--- src/rtl/cpu_core_mc.sv ---
`timescale 1ns/1ps
// cpu_core_mc: multi-cycle accumulator CPU with one req/ready memory port shared by fetch and LD/ST.
// Define CPU_RETIRE_CNT_EN to build the saturating retired-instruction counter on retire_cnt.
module cpu_core_mc #(
    parameter int unsigned DATA_WIDTH = 8,
    parameter int unsigned ADDR_WIDTH = 8,
    parameter int unsigned NUM_REGS   = 8,
    parameter int unsigned RESET_PC   = 0
) (
    input  logic                  clk,
    input  logic                  rst,
    output logic                  mem_req,
    output logic                  mem_we,
    output logic [ADDR_WIDTH-1:0] mem_addr,
    output logic [DATA_WIDTH-1:0] mem_wdata,
    input  logic [DATA_WIDTH-1:0] mem_rdata,
    input  logic                  mem_ready,
    output logic                  halted,
    output logic [ADDR_WIDTH-1:0] pc_out,
    output logic [DATA_WIDTH-1:0] acc_out,
    output logic [15:0]           retire_cnt
);

    localparam int unsigned RbW = (NUM_REGS > 1) ? $clog2(NUM_REGS) : 1;

    localparam logic [3:0] OpAddi = 4'h1;
    localparam logic [3:0] OpAdd  = 4'h2;
    localparam logic [3:0] OpSub  = 4'h3;
    localparam logic [3:0] OpAnd  = 4'h4;
    localparam logic [3:0] OpOr   = 4'h5;
    localparam logic [3:0] OpXor  = 4'h6;
    localparam logic [3:0] OpMova = 4'h7;
    localparam logic [3:0] OpMovb = 4'h8;
    localparam logic [3:0] OpLd   = 4'h9;
    localparam logic [3:0] OpSt   = 4'hA;
    localparam logic [3:0] OpBeqz = 4'hB;
    localparam logic [3:0] OpBnez = 4'hC;
    localparam logic [3:0] OpJmp  = 4'hD;
    localparam logic [3:0] OpShli = 4'hE;
    localparam logic [3:0] OpHalt = 4'hF;

    typedef enum logic [1:0] {
        StFetch,
        StExec,
        StMem,
        StHalt
    } state_e;

    state_e                state_q, state_d;
    logic [ADDR_WIDTH-1:0] pc_q, pc_d;
    logic [DATA_WIDTH-1:0] acc_q, acc_d;
    logic [7:0]            ir_q, ir_d;
    logic [DATA_WIDTH-1:0] regs_q [NUM_REGS];
    logic                  reg_we;

    logic [3:0]            op;
    logic [3:0]            f;
    logic [RbW-1:0]        rb;
    logic [DATA_WIDTH-1:0] rb_val;
    logic [DATA_WIDTH-1:0] f_ext;
    logic [ADDR_WIDTH-1:0] rb_addr;
    logic                  is_mem_op;
    logic                  req_c;
    logic                  we_c;
    logic [ADDR_WIDTH-1:0] addr_c;

    assign op        = ir_q[7:4];
    assign f         = ir_q[3:0];
    assign rb        = ir_q[RbW-1:0];
    assign rb_val    = regs_q[rb];
    assign f_ext     = DATA_WIDTH'(f);
    assign is_mem_op = (op == OpLd) || (op == OpSt);

    // Register value used as an address: zero-extend or truncate to the address width.
    generate
        if (ADDR_WIDTH > DATA_WIDTH) begin : g_addr_zext
            assign rb_addr = {{(ADDR_WIDTH - DATA_WIDTH){1'b0}}, rb_val};
        end else begin : g_addr_trunc
            assign rb_addr = rb_val[ADDR_WIDTH-1:0];
        end
    endgenerate

    always_comb begin
        state_d = state_q;
        pc_d    = pc_q;
        acc_d   = acc_q;
        ir_d    = ir_q;
        reg_we  = 1'b0;
        req_c   = 1'b0;
        we_c    = 1'b0;
        addr_c  = pc_q;

        case (state_q)
            StFetch: begin
                req_c = 1'b1;
                if (mem_ready) begin
                    ir_d    = mem_rdata[7:0];
                    pc_d    = pc_q + ADDR_WIDTH'(1);
                    state_d = StExec;
                end
            end
            StExec: begin
                state_d = StFetch;
                case (op)
                    OpAddi: acc_d = acc_q + f_ext;
                    OpAdd:  acc_d = acc_q + rb_val;
                    OpSub:  acc_d = acc_q - rb_val;
                    OpAnd:  acc_d = acc_q & rb_val;
                    OpOr:   acc_d = acc_q | rb_val;
                    OpXor:  acc_d = acc_q ^ rb_val;
                    OpMova: reg_we = 1'b1;
                    OpMovb: acc_d = rb_val;
                    OpLd:   state_d = StMem;
                    OpSt:   state_d = StMem;
                    OpBeqz: if (acc_q == '0) pc_d = rb_addr;
                    OpBnez: if (acc_q != '0) pc_d = rb_addr;
                    OpJmp:  pc_d = rb_addr;
                    OpShli: acc_d = (acc_q << 4) | f_ext;
                    OpHalt: state_d = StHalt;
                    default: ;
                endcase
            end
            StMem: begin
                req_c  = 1'b1;
                we_c   = (op == OpSt);
                addr_c = rb_addr;
                if (mem_ready) begin
                    if (op == OpLd) acc_d = mem_rdata;
                    state_d = StFetch;
                end
            end
            StHalt: ;
            default: state_d = StFetch;
        endcase
    end

    always_ff @(posedge clk) begin
        if (rst) begin
            state_q <= StFetch;
            pc_q    <= ADDR_WIDTH'(RESET_PC);
            acc_q   <= '0;
            ir_q    <= '0;
        end else begin
            state_q <= state_d;
            pc_q    <= pc_d;
            acc_q   <= acc_d;
            ir_q    <= ir_d;
        end
    end

    always_ff @(posedge clk) begin
        if (rst) begin
            for (int i = 0; i < NUM_REGS; i++) regs_q[i] <= '0;
        end else if (reg_we) begin
            regs_q[rb] <= acc_q;
        end
    end

    // Reset masks the handshake so an in-flight transaction is dropped immediately.
    assign mem_req   = req_c & ~rst;
    assign mem_we    = we_c & ~rst;
    assign mem_addr  = addr_c;
    assign mem_wdata = acc_q;
    assign halted    = (state_q == StHalt) & ~rst;
    assign pc_out    = pc_q;
    assign acc_out   = acc_q;

`ifdef CPU_RETIRE_CNT_EN
    logic        retire;
    logic [15:0] retire_cnt_q;

    assign retire = ((state_q == StExec) && !is_mem_op) || ((state_q == StMem) && mem_ready);

    always_ff @(posedge clk) begin
        if (rst) begin
            retire_cnt_q <= '0;
        end else if (retire && (retire_cnt_q != 16'hFFFF)) begin
            retire_cnt_q <= retire_cnt_q + 16'd1;
        end
    end

    assign retire_cnt = rst ? 16'h0000 : retire_cnt_q;
`else
    assign retire_cnt = 16'h0000;
`endif

endmodule

--- config.mk ---
export PLATFORM = asap7
export DESIGN_NAME = cpu_core_mc
export DESIGN_NICKNAME = d
export VERILOG_FILES = /design/src/rtl/cpu_core_mc.sv
export SDC_FILE = /design/constraint.sdc
export NUM_CORES = 1
export LEC_CHECK = 0
export BUFFER_PORTS_ARGS = -buffer_cell BUFx2_ASAP7_75t_R
export CAP_MARGIN = 25
export CORE_MARGIN = 1.2
export CORE_UTILIZATION = 58
export CORNER = WC
export CTS_CLUSTER_SIZE = 30
export DETAILED_ROUTE_END_ITERATION = 16
export PLACE_DENSITY = 0.84
export SYNTH_ARGS = -nofsm -noshare
export SYNTH_HDL_FRONTEND = slang
export SYNTH_SLANG_ARGS = --single-unit
--- constraint.sdc ---
# times in ps, capacitances in fF
create_clock -name clk -period 1070 [get_ports clk]
set_clock_uncertainty 15 [all_clocks]
set_input_delay 214 -clock clk [delete_from_list [all_inputs] [get_ports clk]]
set_output_delay 214 -clock clk [all_outputs]
set_load 1 [all_outputs]
* Word level (Yosys, flattened, before mapping)
Memories as Yosys holds them, arrays and structs flattened. A register that Yosys moved wholly into a read port is not among the register bits. Cells that the tools add are included.
Storage, ports and cells: memories 1, register bits after elaboration 26, memory bits (writable) 64, input port bits 11, logic and storage cells 83, output and inout bits 51
Memory list:
- regs_q | words 8, bits a word 8, read ports 1, clocked after Yosys merged registers in 1, wr ports 8, line 53 | logic [DATA_WIDTH-1:0] regs_q [NUM_REGS];
Operators by class: bitwise gates (word level) 8, reductions and logical operators 13, add/sub/neg operators 4, muxes and demuxes 28, eq/ne operators 25
Operators by type and width (number):
- 8-bit case mux with 8 select lines | 1
- 8-bit two-way mux | 7
- 4-bit == test, second input constant | 8
- 8-bit case mux with 2 select lines | 2
- 8-bit case mux with 3 select lines | 1
- 4-bit by 3-bit == test with 1-bit output, second input constant | 4
- 1-bit two-way mux | 10
- 3-bit two-way mux | 3
- 9-bit by 1-bit inequality test with 1-bit output, second input constant | 1
- 8-bit by 1-bit adder with 8-bit output, second input constant | 1
- 8-bit by 4-bit adder with 8-bit output | 1
- 8-bit adder | 1
- 8-bit bitwise AND | 1
- 4-bit by 2-bit == test with 1-bit output, second input constant | 2
- 8-bit logical NOT | 1
- 8-bit by 4-bit bitwise OR with 8-bit output | 1
- 8-bit bitwise OR | 1
- 8-bit nonzero test | 1
- 8-bit OR reduction | 1
- 8-bit subtractor | 1
- 8-bit bitwise XOR | 1
- 2-bit inequality test, second input constant | 3
- 3-bit inequality test, second input constant | 2
- 2-bit case mux with 3 select lines | 1
- 16 further kinds | 22

* Longest topological paths before layout
Gate-level depths: netlist of run 1.
word-level depth 8, mapped depth 18, mapped depth without buffers 16

* Worst setup path after synthesis of run 1
Ideal clock, no wire load.
path type register to register, start reg with a tool-made name, end reg acc_q[7], in the netlist acc_out[7], slack 229.3 ps, path buffers 2, cell stages (with the launch flop) 19, setup time 30.0 ps, data arrival time 795.6 ps, data required time 1025.0 ps, period minus slack after synthesis 840.7 ps, cell sequence DFFHQNx1 BUFx12f BUFx12f NAND2x1 OA211x2 OR3x1 AND2x2 NAND2x1 XNOR2x2 AO21x1 FAx1 FAx1 OR2x2 AO21x1 AND4x2 OAI21x1 OR4x1 OA211x2 OAI21x1
RTL lines:
- end signal, assigned | line 141 | acc_q <= '0;
- end signal, assigned | line 146 | acc_q <= acc_d;
- end, declared | line 51 | logic [DATA_WIDTH-1:0] acc_q, acc_d;

==> results of run 1 <==
-- flip-flops by register name, summed over array words and instances (netlist names), named ones only --
signal	cells
regs_q	64
acc_out	8
ir_q	8
pc_out	8
state_q	2
-- worst max-delay path: stages, from the launching register on --
cell	delay, ps
DFFHQNx3	193
OA211x2	85
OR3x1	59
AND2x2	55
NAND2x1	25
XNOR2x2	43
AO21x1	36
FAx1	45
FAx1	71
OR2x2	52
AO21x1	22
AND4x2	62
OAI21x1	23
OR4x1	57
OA211x2	55
OAI21x1	18
-- cell type report --
cell class | instances | area (um^2)
Fill cell | 815 | 60.7
Multi-Input combinational cell | 529 | 55.2
Sequential cell | 93 | 27.1
Timing Repair Buffer | 59 | 4.30
Inverter | 73 | 3.19
Tap cell | 92 | 2.68
Clock buffer | 12 | 1.76
Tie cell | 16 | 0.700
Clock inverter | 4 | 0.612
-- cell usage after synthesis, types with 7 or more instances --
master / n
NOR2x1: 12
OR2x2: 8
DFFHQNx1: 93
AND3x1: 24
AO221x1: 9
OAI21x1: 73
OA21x2: 25
AND2x2: 30
OA211x2: 50
AND4x1: 13
AO21x1: 49
NAND2x1: 60
OR3x1: 100
AOI21x1: 8
XNOR2x2: 14
OR4x1: 7
BUFx2: 84
INVx1: 73
-- metal layers --
metal / share of wire, % / up-vias / wire (um)
M1: - / 2700 / -
M2: 33 / 3897 / 704
M3: 50 / 649 / 1080
M4: 13 / 80 / 279
M5: 3.3 / 0 / 71
M6: 0 / 0 / 0
M7: 0 / - / 0
-- how the worst max path moves through the flow --
stage          slack [ps]       from                      end  depth (start not counted)
2_1_floorplan         229  flip-flop  acc_out[7]$_SDFFE_PP0P_                         18
3_3_place_gp          148  flip-flop  acc_out[7]$_SDFFE_PP0P_                         15
3_5_place_dp          137  flip-flop  acc_out[7]$_SDFFE_PP0P_                         15
4_1_cts               134  flip-flop  acc_out[7]$_SDFFE_PP0P_                         15
5_1_grt               102  flip-flop  acc_out[7]$_SDFFE_PP0P_                         15
6_report              126  flip-flop  acc_out[7]$_SDFFE_PP0P_                         15
-- logic make-up after synthesis --
kind of cell	count (synthesis)
simple gates	266
compound gates	239
buf+inv	164
flops	93
xor+xnor	21
fa+ha+maj	3
other cells	1
-- power by group --
part / total [mW] / switching, mW / internal (mW)
Clock: 0.0570 / 0.0296 / 0.0273
Sequential: 0.0875 / 0.00438 / 0.0829
Combinational: 0.0655 / 0.0336 / 0.0309
Total: 0.210 / 0.0676 / 0.141
-- stage by stage --
stage	hold WS [ps]	total power, mW
after floorplan	75.9	0.150
after CTS	78.2	0.209
after detailed placement	78.1	0.155
after global routing	83.2	0.215
after global placement	78.1	0.154
final	78.1	0.210
==> flow_metrics.py, run 1 <==
metrics = {
    "setup_path": {
        "endpoint_kind": "flip-flop",
        "cp_max_fo": 42,
        "worstPathArrival_ps": 1008,
        "cp-start-kind": "flip-flop",
        "r2r-end": "acc_out[7]$_SDFFE_PP0P_",
        "r2r_cells": 15,
        "path_class": "flip-flop to flip-flop",
        "worstPathRequired_ps": 1134,
        "reg2reg_slack_ps": 126,
    },
    "layout": {
        "finish.utilization_pct": 61.2,
        "fin_nets": 794,
        "final_common_cell": "OR3x1",
        "fin_area_um2": 95.6,
        "drive_above_1_share_pct": 28.0,
        "stdcell_count": 878,
        "final_cell_mix": "100 x OR3x1, 92 x DFFHQNx1, 73 x INVx1, 73 x OAI21x1, 60 x NAND2x1",
        "num_antenna_cells": 0,
        "area_growth_pct": 2.61,
    },
    "yosys": {
        "synthSimpleGateAreaFrac_pct": 25.7,
        "syn_inst": 787,
        "yosys_warnings": 1,
        "yosysTopAreaCell": "DFFHQNx1",
        "ys.flop_type": "DFFHQNx1",
        "synthXorXnorAreaFrac_pct": 3.65,
        "yosysSeqAreaShare_pct": 29.1,
        "synth_comb_area_leader": "compound AO/OA/AOI/OAI gates",
        "synth_area_leaders": "DFFHQNx1 29%, OR3x1 9.4%, OAI21x1 9.1%",
        "syn_avg_cell_area_um2": 0.118,
        "synth_fa_ha_area_share_pct": 0.579,
        "synth_top_cell_area_share_pct": 29.1,
        "synth_compound_area_share_pct": 29.3,
        "syn_area_um2": 93.1,
        "ys_types": 41,
        "ys_ff_latch": 93,
        "async_flop_share_pct": 0,
    },
    "cts": {
        "cts_resized": 0,
        "hold_buffers": 0,
        "cts_tree": "built",
        "clock_latency_ps": 100,
        "clock_sinks": 93,
        "cts.clk_slew.worst_paths_ps": 44,
        "ctsRootBufferMaster": "BUFx4",
        "cts_made_buffers": 9,
        "cts_setup_buffers": 0,
        "clockBufferDepth": 2,
        "cts_max_level": 3,
    },
    "min_path": {
        "holdPathEnd": "regs_q[1][7]$_SDFFCE_PN0P_",
        "hold_class": "flip-flop to flip-flop",
        "hp-start": "regs_q[1][7]$_SDFFCE_PN0P_",
        "hold_depth": 2,
    },
    "global_routing": {
        "grt_max_degree": 43,
        "grt.busiest_layer": "M2",
        "grt_util_m3_pct": 23.7,
        "grt_usage_pct": 11.2,
        "grt_pass1_vias": 6665,
        "use_m4_pct": 2.06,
        "grt-ovfl-total": 0,
        "grtUsagem2_pct": 25.0,
        "grt_pass1_wl_um": 3280,
    },
    "drt": {
        "routedWlPerCell_um": 2.43,
        "antenna_left": 0,
        "vias": 7326,
        "avgViaCountPerCell": 8.34,
        "route.detailed.drc": 0,
        "drt_wl_total_um": 2130,
        "initialDrtViolationCount": 260,
        "first_pass_iters": 4,
    },
    "timing": {
        "hold_viol": 0,
        "finalCritPeriodShare_pct": 88.2,
        "worst_slack_ps": 126,
        "tns_ps": 0,
        "period_needed_ps": 944,
        "relSlewSlack_pct": 16.0,
        "worstMarginPinSlew_ps": 269,
        "drv_slew": 0,
        "finalSetupViolCount": 0,
        "max_freq_ghz": 1.06,
        "rsz0062_at_grt": "false",
    },
    "floorplan": {
        "die_w_um": 15.1,
        "io_pins": 62,
        "num_rows": 46,
        "start_util_pct": 59.6,
        "dieArea_um2": 227,
        "core_um2": 156,
        "dieHeight_um": 15.1,
    },
    "pwr": {
        "p_leak_nw": 1230,
        "peakVddDrop_mv": 0.831,
        "power.density_nw_per_um2": 2200,
    },
    "flow_run": {
        "max_cap_violations": 0,
    },
    "placement": {
        "placed_cells": 862,
        "pre_cts_ws_ps": 137,
        "place_congestion": 0.593,
        "place_area_um2": 93.2,
        "dpl.hpwl_um": 1550,
        "numPortBuffers": 45,
    },
    "outcome": {
        "status": "finished, final reports clean",
    },
}
(Power assumes the default switching activity.)
==> run 2, diff against run 1 <==
CTS_BUF_LIST = BUFx4_ASAP7_75t_R BUFx8_ASAP7_75t_R   (was default)
PLACE_DENSITY = 0.9   (was 0.84)
SLEW_MARGIN = 20   (was default)
==> run 2 against run 1 <==
  * Core utilization decreased by 0.11 points
  * Combinational power about the same
  * Non-clock buffer count increased by 2
  * Largest power group unchanged
==> flow_metrics.py, run 2 (synthesized netlist as in run 1, its figures left out) <==
metrics = {
    "layout": {
        "drive_above_1_share_pct": 28.2,
        "num_antenna_cells": 0,
        "final_common_cell": "OR3x1",
        "fin_nets": 796,
        "final_cell_mix": "100 x OR3x1, 92 x DFFHQNx1, 73 x INVx1, 73 x OAI21x1, 60 x NAND2x1",
        "fillCellCount": 818,
        "largest_reg_flops": 64,
        "largest_register": "regs_q",
        "finish.utilization_pct": 61.0,
        "area_growth_pct": 2.43,
    },
    "floorplan": {
        "core_um2": 156,
        "start_util_pct": 59.6,
        "die_w_um": 15.1,
        "dieArea_um2": 227,
        "io_pins": 62,
        "num_rows": 46,
        "dieHeight_um": 15.1,
    },
    "global_routing": {
        "grt_usage_pct": 10.7,
        "grt-ovfl-total": 0,
        "grt_pass1_wl_um": 3130,
        "grt_max_degree": 65,
        "grt_pass1_vias": 6267,
    },
    "cts": {
        "ctsRootBufferMaster": "BUFx4",
        "cts_max_level": 3,
        "clock_latency_ps": 100,
        "hold_buffers": 0,
        "clockBufferDepth": 2,
        "cts.clk_slew.worst_paths_ps": 44,
        "cts_made_buffers": 9,
        "clock_sinks": 93,
        "cts_resized": 0,
        "cts_setup_buffers": 0,
        "cts_tree": "built",
    },
    "pwr": {
        "peakVddDrop_mv": 0.812,
        "p_int_mw": 0.132,
        "p_leak_nw": 1230,
        "switching_share_pct": 33.5,
        "power_frac_seq_pct": 43.5,
        "power.density_nw_per_um2": 2100,
        "pwr-share-comb_pct": 32.7,
        "pwr-share-clk_pct": 23.8,
        "switchingPower_mw": 0.0671,
    },
    "drt": {
        "route.detailed.drc": 0,
        "vias": 7192,
        "first_pass_iters": 6,
        "avgViaCountPerCell": 8.17,
        "initialDrtViolationCount": 274,
        "drt_wl_total_um": 2030,
        "antenna_left": 0,
        "routedWlPerCell_um": 2.30,
    },
    "min_path": {
        "hold_class": "flip-flop to flip-flop",
        "holdPathEnd": "regs_q[3][3]$_SDFFCE_PN0P_",
        "hold_depth": 2,
        "hp-start": "regs_q[3][3]$_SDFFCE_PN0P_",
    },
    "flow_run": {
        "max_cap_violations": 0,
    },
    "timing": {
        "fin_hold_ws_ps": 78.1,
        "finalSetupViolCount": 0,
        "rsz0062_at_grt": "false",
        "period_needed_ps": 960,
        "worstMarginPinSlew_ps": 248,
        "hold_viol": 0,
        "max_freq_ghz": 1.04,
        "tns_ps": 0,
        "drv_slew": 0,
        "finalCritPeriodShare_pct": 89.7,
        "relSlewSlack_pct": 22.7,
    },
    "setup_path": {
        "cpPeakStageDelay_ps": 196,
        "crit_slowest_cell": "DFFHQNx3",
        "cp_max_fo": 42,
        "r2r_cells": 15,
        "path_buf_inv": 0,
        "worstPathArrival_ps": 1021,
        "reg2reg_slack_ps": 110,
        "path_class": "flip-flop to flip-flop",
        "endpoint_kind": "flip-flop",
        "worstPathRequired_ps": 1131,
        "path_cells": "OA211x2 -> OR3x1 -> AND2x2 -> NAND2x1 -> XNOR2x2 -> AO21x1 -> FAx1 -> FAx1 -> OR2x2 -> AO21x1 -> AND4x2 -> OAI21x1 -> OR4x1 -> OA211x2 -> OAI21x1",
        "cp-start-kind": "flip-flop",
        "path_delay_family": "simple AND/OR/NAND/NOR gates",
        "r2r-end": "acc_out[7]$_SDFFE_PP0P_",
    },
    "placement": {
        "dpl.hpwl_um": 1460,
        "place_congestion": 0.581,
        "numPortBuffers": 45,
    },
    "outcome": {
        "status": "finished, final reports clean",
    },
}
## run 2: metrics by stage
stage	total power [mW]	cell area (um^2)	instances	setup WS, ps
finish	0.201	95.4	880	110
CTS	0.200	95.4	880	122
global route	0.205	95.4	880	93.1
detailed placement	0.155	93.5	864	131
global placement	0.154	93.2	862	146
floorplan	0.150	93.8	802	229
## run 2: layout make-up
cell class	instances	area [um^2]	area share, %
Inverter	73	3.19	3.35
Clock buffer	11	1.20	1.25
Timing Repair Buffer	61	4.58	4.80
Tie cell	16	0.700	0.734
Clock inverter	5	0.729	0.764
Multi-Input combinational cell	529	55.2	57.8
Sequential cell	93	27.1	28.5
Tap cell	92	2.68	2.81
## run 2: power by group through the flow
stage               logic, mW  registers (mW)  clock network [mW]
CTS                    0.0647          0.0872              0.0479
finish                 0.0656          0.0872              0.0477
global route           0.0676          0.0874              0.0500
global placement       0.0634          0.0910                   0
detailed placement     0.0645          0.0907                   0
floorplan              0.0621          0.0879                   0
## run 2: how the worst max path moves through the flow
stage | cells past startpoint | end | slack (ps) | from
2_1_floorplan | 18 | acc_out[7]$_SDFFE_PP0P_ | 229 | flip-flop
3_3_place_gp | 15 | acc_out[7]$_SDFFE_PP0P_ | 146 | flip-flop
3_5_place_dp | 15 | acc_out[7]$_SDFFE_PP0P_ | 131 | flip-flop
4_1_cts | 15 | acc_out[7]$_SDFFE_PP0P_ | 122 | flip-flop
5_1_grt | 15 | acc_out[7]$_SDFFE_PP0P_ | 93 | flip-flop
6_report | 15 | acc_out[7]$_SDFFE_PP0P_ | 110 | flip-flop
## run 2: per-layer routing
metal | part of all wire (%) | routed length, um | track usage [%] | up-vias
M5 | 2.6 | 52 | 2.48 | 0
M3 | 49 | 997 | 22.1 | 627
M2 | 35 | 713 | 24.8 | 3796
M1 | - | - | - | 2701
M6 | 0 | 0 | 0 | 0
M7 | 0 | 0 | 0 | -
M4 | 13 | 265 | 2.24 | 68
## run 2: worst reg2reg max path, stage delays in order (launching register included)
cell and delay [ps]:
DFFHQNx3 196, OA211x2 95, OR3x1 62, AND2x2 53, NAND2x1 26, XNOR2x2 44
AO21x1 36, FAx1 48, FAx1 68, OR2x2 51, AO21x1 22, AND4x2 63
OAI21x1 24, OR4x1 59, OA211x2 56, OAI21x1 19
==> run 3, diff against run 2 <==
clock period = 1170 ps   (was 1070 ps; I/O delays follow)
==> run 3 against run 2 <==
  * Die area unchanged
  * Non-clock buffer count unchanged
  * Final cell count down 0.11%
  * Combinational power down 8.1%
  * Flip-flop and latch count unchanged
  * Sequential power down 8.1%
  * Total power down 8.6%
  * First-iteration DRC count down 10%
  * Clock power down 10%
  * Design area about the same
  * Critical path type unchanged
  * Critical endpoint unchanged
  * Largest power group unchanged
==> flow_metrics.py, run 3 (synthesized netlist as in run 1, its figures left out) <==
metrics = {
    "outcome": {
        "status": "finished, final reports clean",
    },
    "cts": {
        "cts_max_level": 3,
        "cts_made_buffers": 9,
        "cts_resized": 0,
        "clock_sinks": 93,
        "ctsRootBufferMaster": "BUFx4",
        "hold_buffers": 0,
        "cts_tree": "built",
        "cts_setup_buffers": 0,
        "cts.clk_slew.worst_paths_ps": 42,
        "clockBufferDepth": 2,
        "clock_latency_ps": 99,
    },
    "pwr": {
        "pwr-share-comb_pct": 32.9,
        "peakVddDrop_mv": 0.590,
        "pwr-share-clk_pct": 23.4,
        "power_frac_seq_pct": 43.7,
        "p_leak_nw": 1240,
        "power.total_mw": 0.183,
        "switching_share_pct": 32.9,
        "p_int_mw": 0.122,
        "power.density_nw_per_um2": 1920,
        "switchingPower_mw": 0.0604,
    },
    "floorplan": {
        "dieHeight_um": 15.1,
        "dieArea_um2": 227,
        "start_util_pct": 59.6,
        "core_um2": 156,
        "io_pins": 62,
        "num_rows": 46,
        "die_w_um": 15.1,
    },
    "drt": {
        "wl_m4_um": 261,
        "highest_layer": "M5",
        "vias": 7243,
        "avgViaCountPerCell": 8.24,
        "drt_wl_total_um": 2040,
        "initialDrtViolationCount": 246,
        "wl_m2_um": 717,
        "first_pass_iters": 6,
        "antenna_left": 0,
        "routedWlPerCell_um": 2.32,
        "route.detailed.drc": 0,
        "dr_wl_m3_um": 992,
    },
    "timing": {
        "hold_viol": 0,
        "finalCritPeriodShare_pct": 83.5,
        "tns_ps": 0,
        "max_freq_ghz": 1.02,
        "drv_slew": 0,
        "relSlewSlack_pct": 24.4,
        "worstMarginPinSlew_ps": 242,
        "finalSetupViolCount": 0,
        "rsz0062_at_grt": "false",
        "period_needed_ps": 977,
    },
    "setup_path": {
        "r2r_cells": 16,
        "cp-start-kind": "flip-flop",
        "reg2reg_slack_ps": 193,
        "crit_slowest_cell": "DFFHQNx1",
        "path_class": "flip-flop to flip-flop",
        "cp.depth": 16,
        "cpPeakStageDelay_ps": 142,
        "path_delay_family": "simple AND/OR/NAND/NOR gates",
        "endpoint_kind": "flip-flop",
        "cp_max_fo": 15,
        "path_buf_inv": 1,
        "path_cells": "INVx1 -> OA211x2 -> OR3x1 -> AND2x2 -> NAND2x1 -> XNOR2x2 -> AO21x1 -> FAx1 -> FAx1 -> OR2x2 -> AO21x1 -> AND4x2 -> OAI21x1 -> OR4x1 -> OA211x2 -> OAI21x1",
        "worstPathRequired_ps": 1233,
        "worstPathArrival_ps": 1041,
    },
    "placement": {
        "place_congestion": 0.602,
        "numPortBuffers": 45,
        "dpl.hpwl_um": 1470,
        "place_area_um2": 93.4,
    },
    "global_routing": {
        "grt_max_degree": 65,
        "grt_pass1_vias": 6349,
        "grt_usage_pct": 10.8,
        "grt-ovfl-total": 0,
        "grt_pass1_wl_um": 3180,
    },
    "min_path": {
        "hold_depth": 2,
        "hp-start": "regs_q[7][5]$_SDFFCE_PN0P_",
        "hold_class": "flip-flop to flip-flop",
    },
    "layout": {
        "fin_area_um2": 95.3,
        "final_cell_mix": "100 x OR3x1, 92 x DFFHQNx1, 73 x INVx1, 73 x OAI21x1, 60 x NAND2x1",
        "num_antenna_cells": 0,
        "fin_nets": 796,
        "area_growth_pct": 2.36,
        "largest_register": "regs_q",
        "drive_above_1_share_pct": 28.1,
        "largest_reg_flops": 64,
        "final_common_cell": "OR3x1",
    },
    "flow_run": {
        "max_cap_violations": 0,
    },
}
[run 3: power by group through the flow]
stage                     Combinational (mW)  Sequential, mW  Clock, mW
after floorplan                       0.0569          0.0804          0
after global placement                0.0573          0.0839          0
after detailed placement              0.0589          0.0834          0
after CTS                             0.0591          0.0803     0.0431
after global routing                  0.0625          0.0802     0.0451
final                                 0.0603          0.0801     0.0429
[run 3: final cells by class]
| cell class | instances | area [um^2] |
|---|---|---|
| timing repair buffer | 61 | 4.78 |
| clock buffer | 11 | 1.27 |
| clock inverter | 4 | 0.394 |
| sequential | 93 | 27.1 |
| tap | 92 | 2.68 |
| multi-input combinational | 529 | 55.2 |
| fill | 814 | 60.9 |
| inverter | 73 | 3.19 |
| tie | 16 | 0.700 |
[run 3: final timing paths]
| check | end |
|---|---|
| min | regs_q[7][5]$_SDFFCE_PN0P_ |
| min reg2reg | regs_q[7][5]$_SDFFCE_PN0P_ |
| max reg2reg | acc_out[7]$_SDFFE_PP0P_ |
| max | acc_out[7]$_SDFFE_PP0P_ |
[run 3: tightest hold or removal path, delay by kind of cell, from the launching register on]
kind            cells  cell delay (ps)
compound gates      1               11
simple gates        1               28
flops               1               81
[run 3: metrics by stage]
stage / worst slack, ps / cells / hold WS (ps) / utilization (%)
floorplan: 329 / 802 / 75.9 / -
global placement: 220 / 858 / 77.7 / 59.5
detailed placement: 206 / 862 / 77.8 / 59.8
CTS: 200 / 877 / 78.4 / 60.9
global route: 159 / 879 / 80.3 / 61.0
finish: 193 / 879 / 78.1 / 61.0
[run 3: layer usage]
layer | global-route usage (%) | vias up
M3 | 21.5 | 650
M2 | 25.7 | 3818
M4 | 2.10 | 75
M5 | 3.22 | 0
M6 | 0 | 0
M7 | 0 | -
M1 | - | 2700
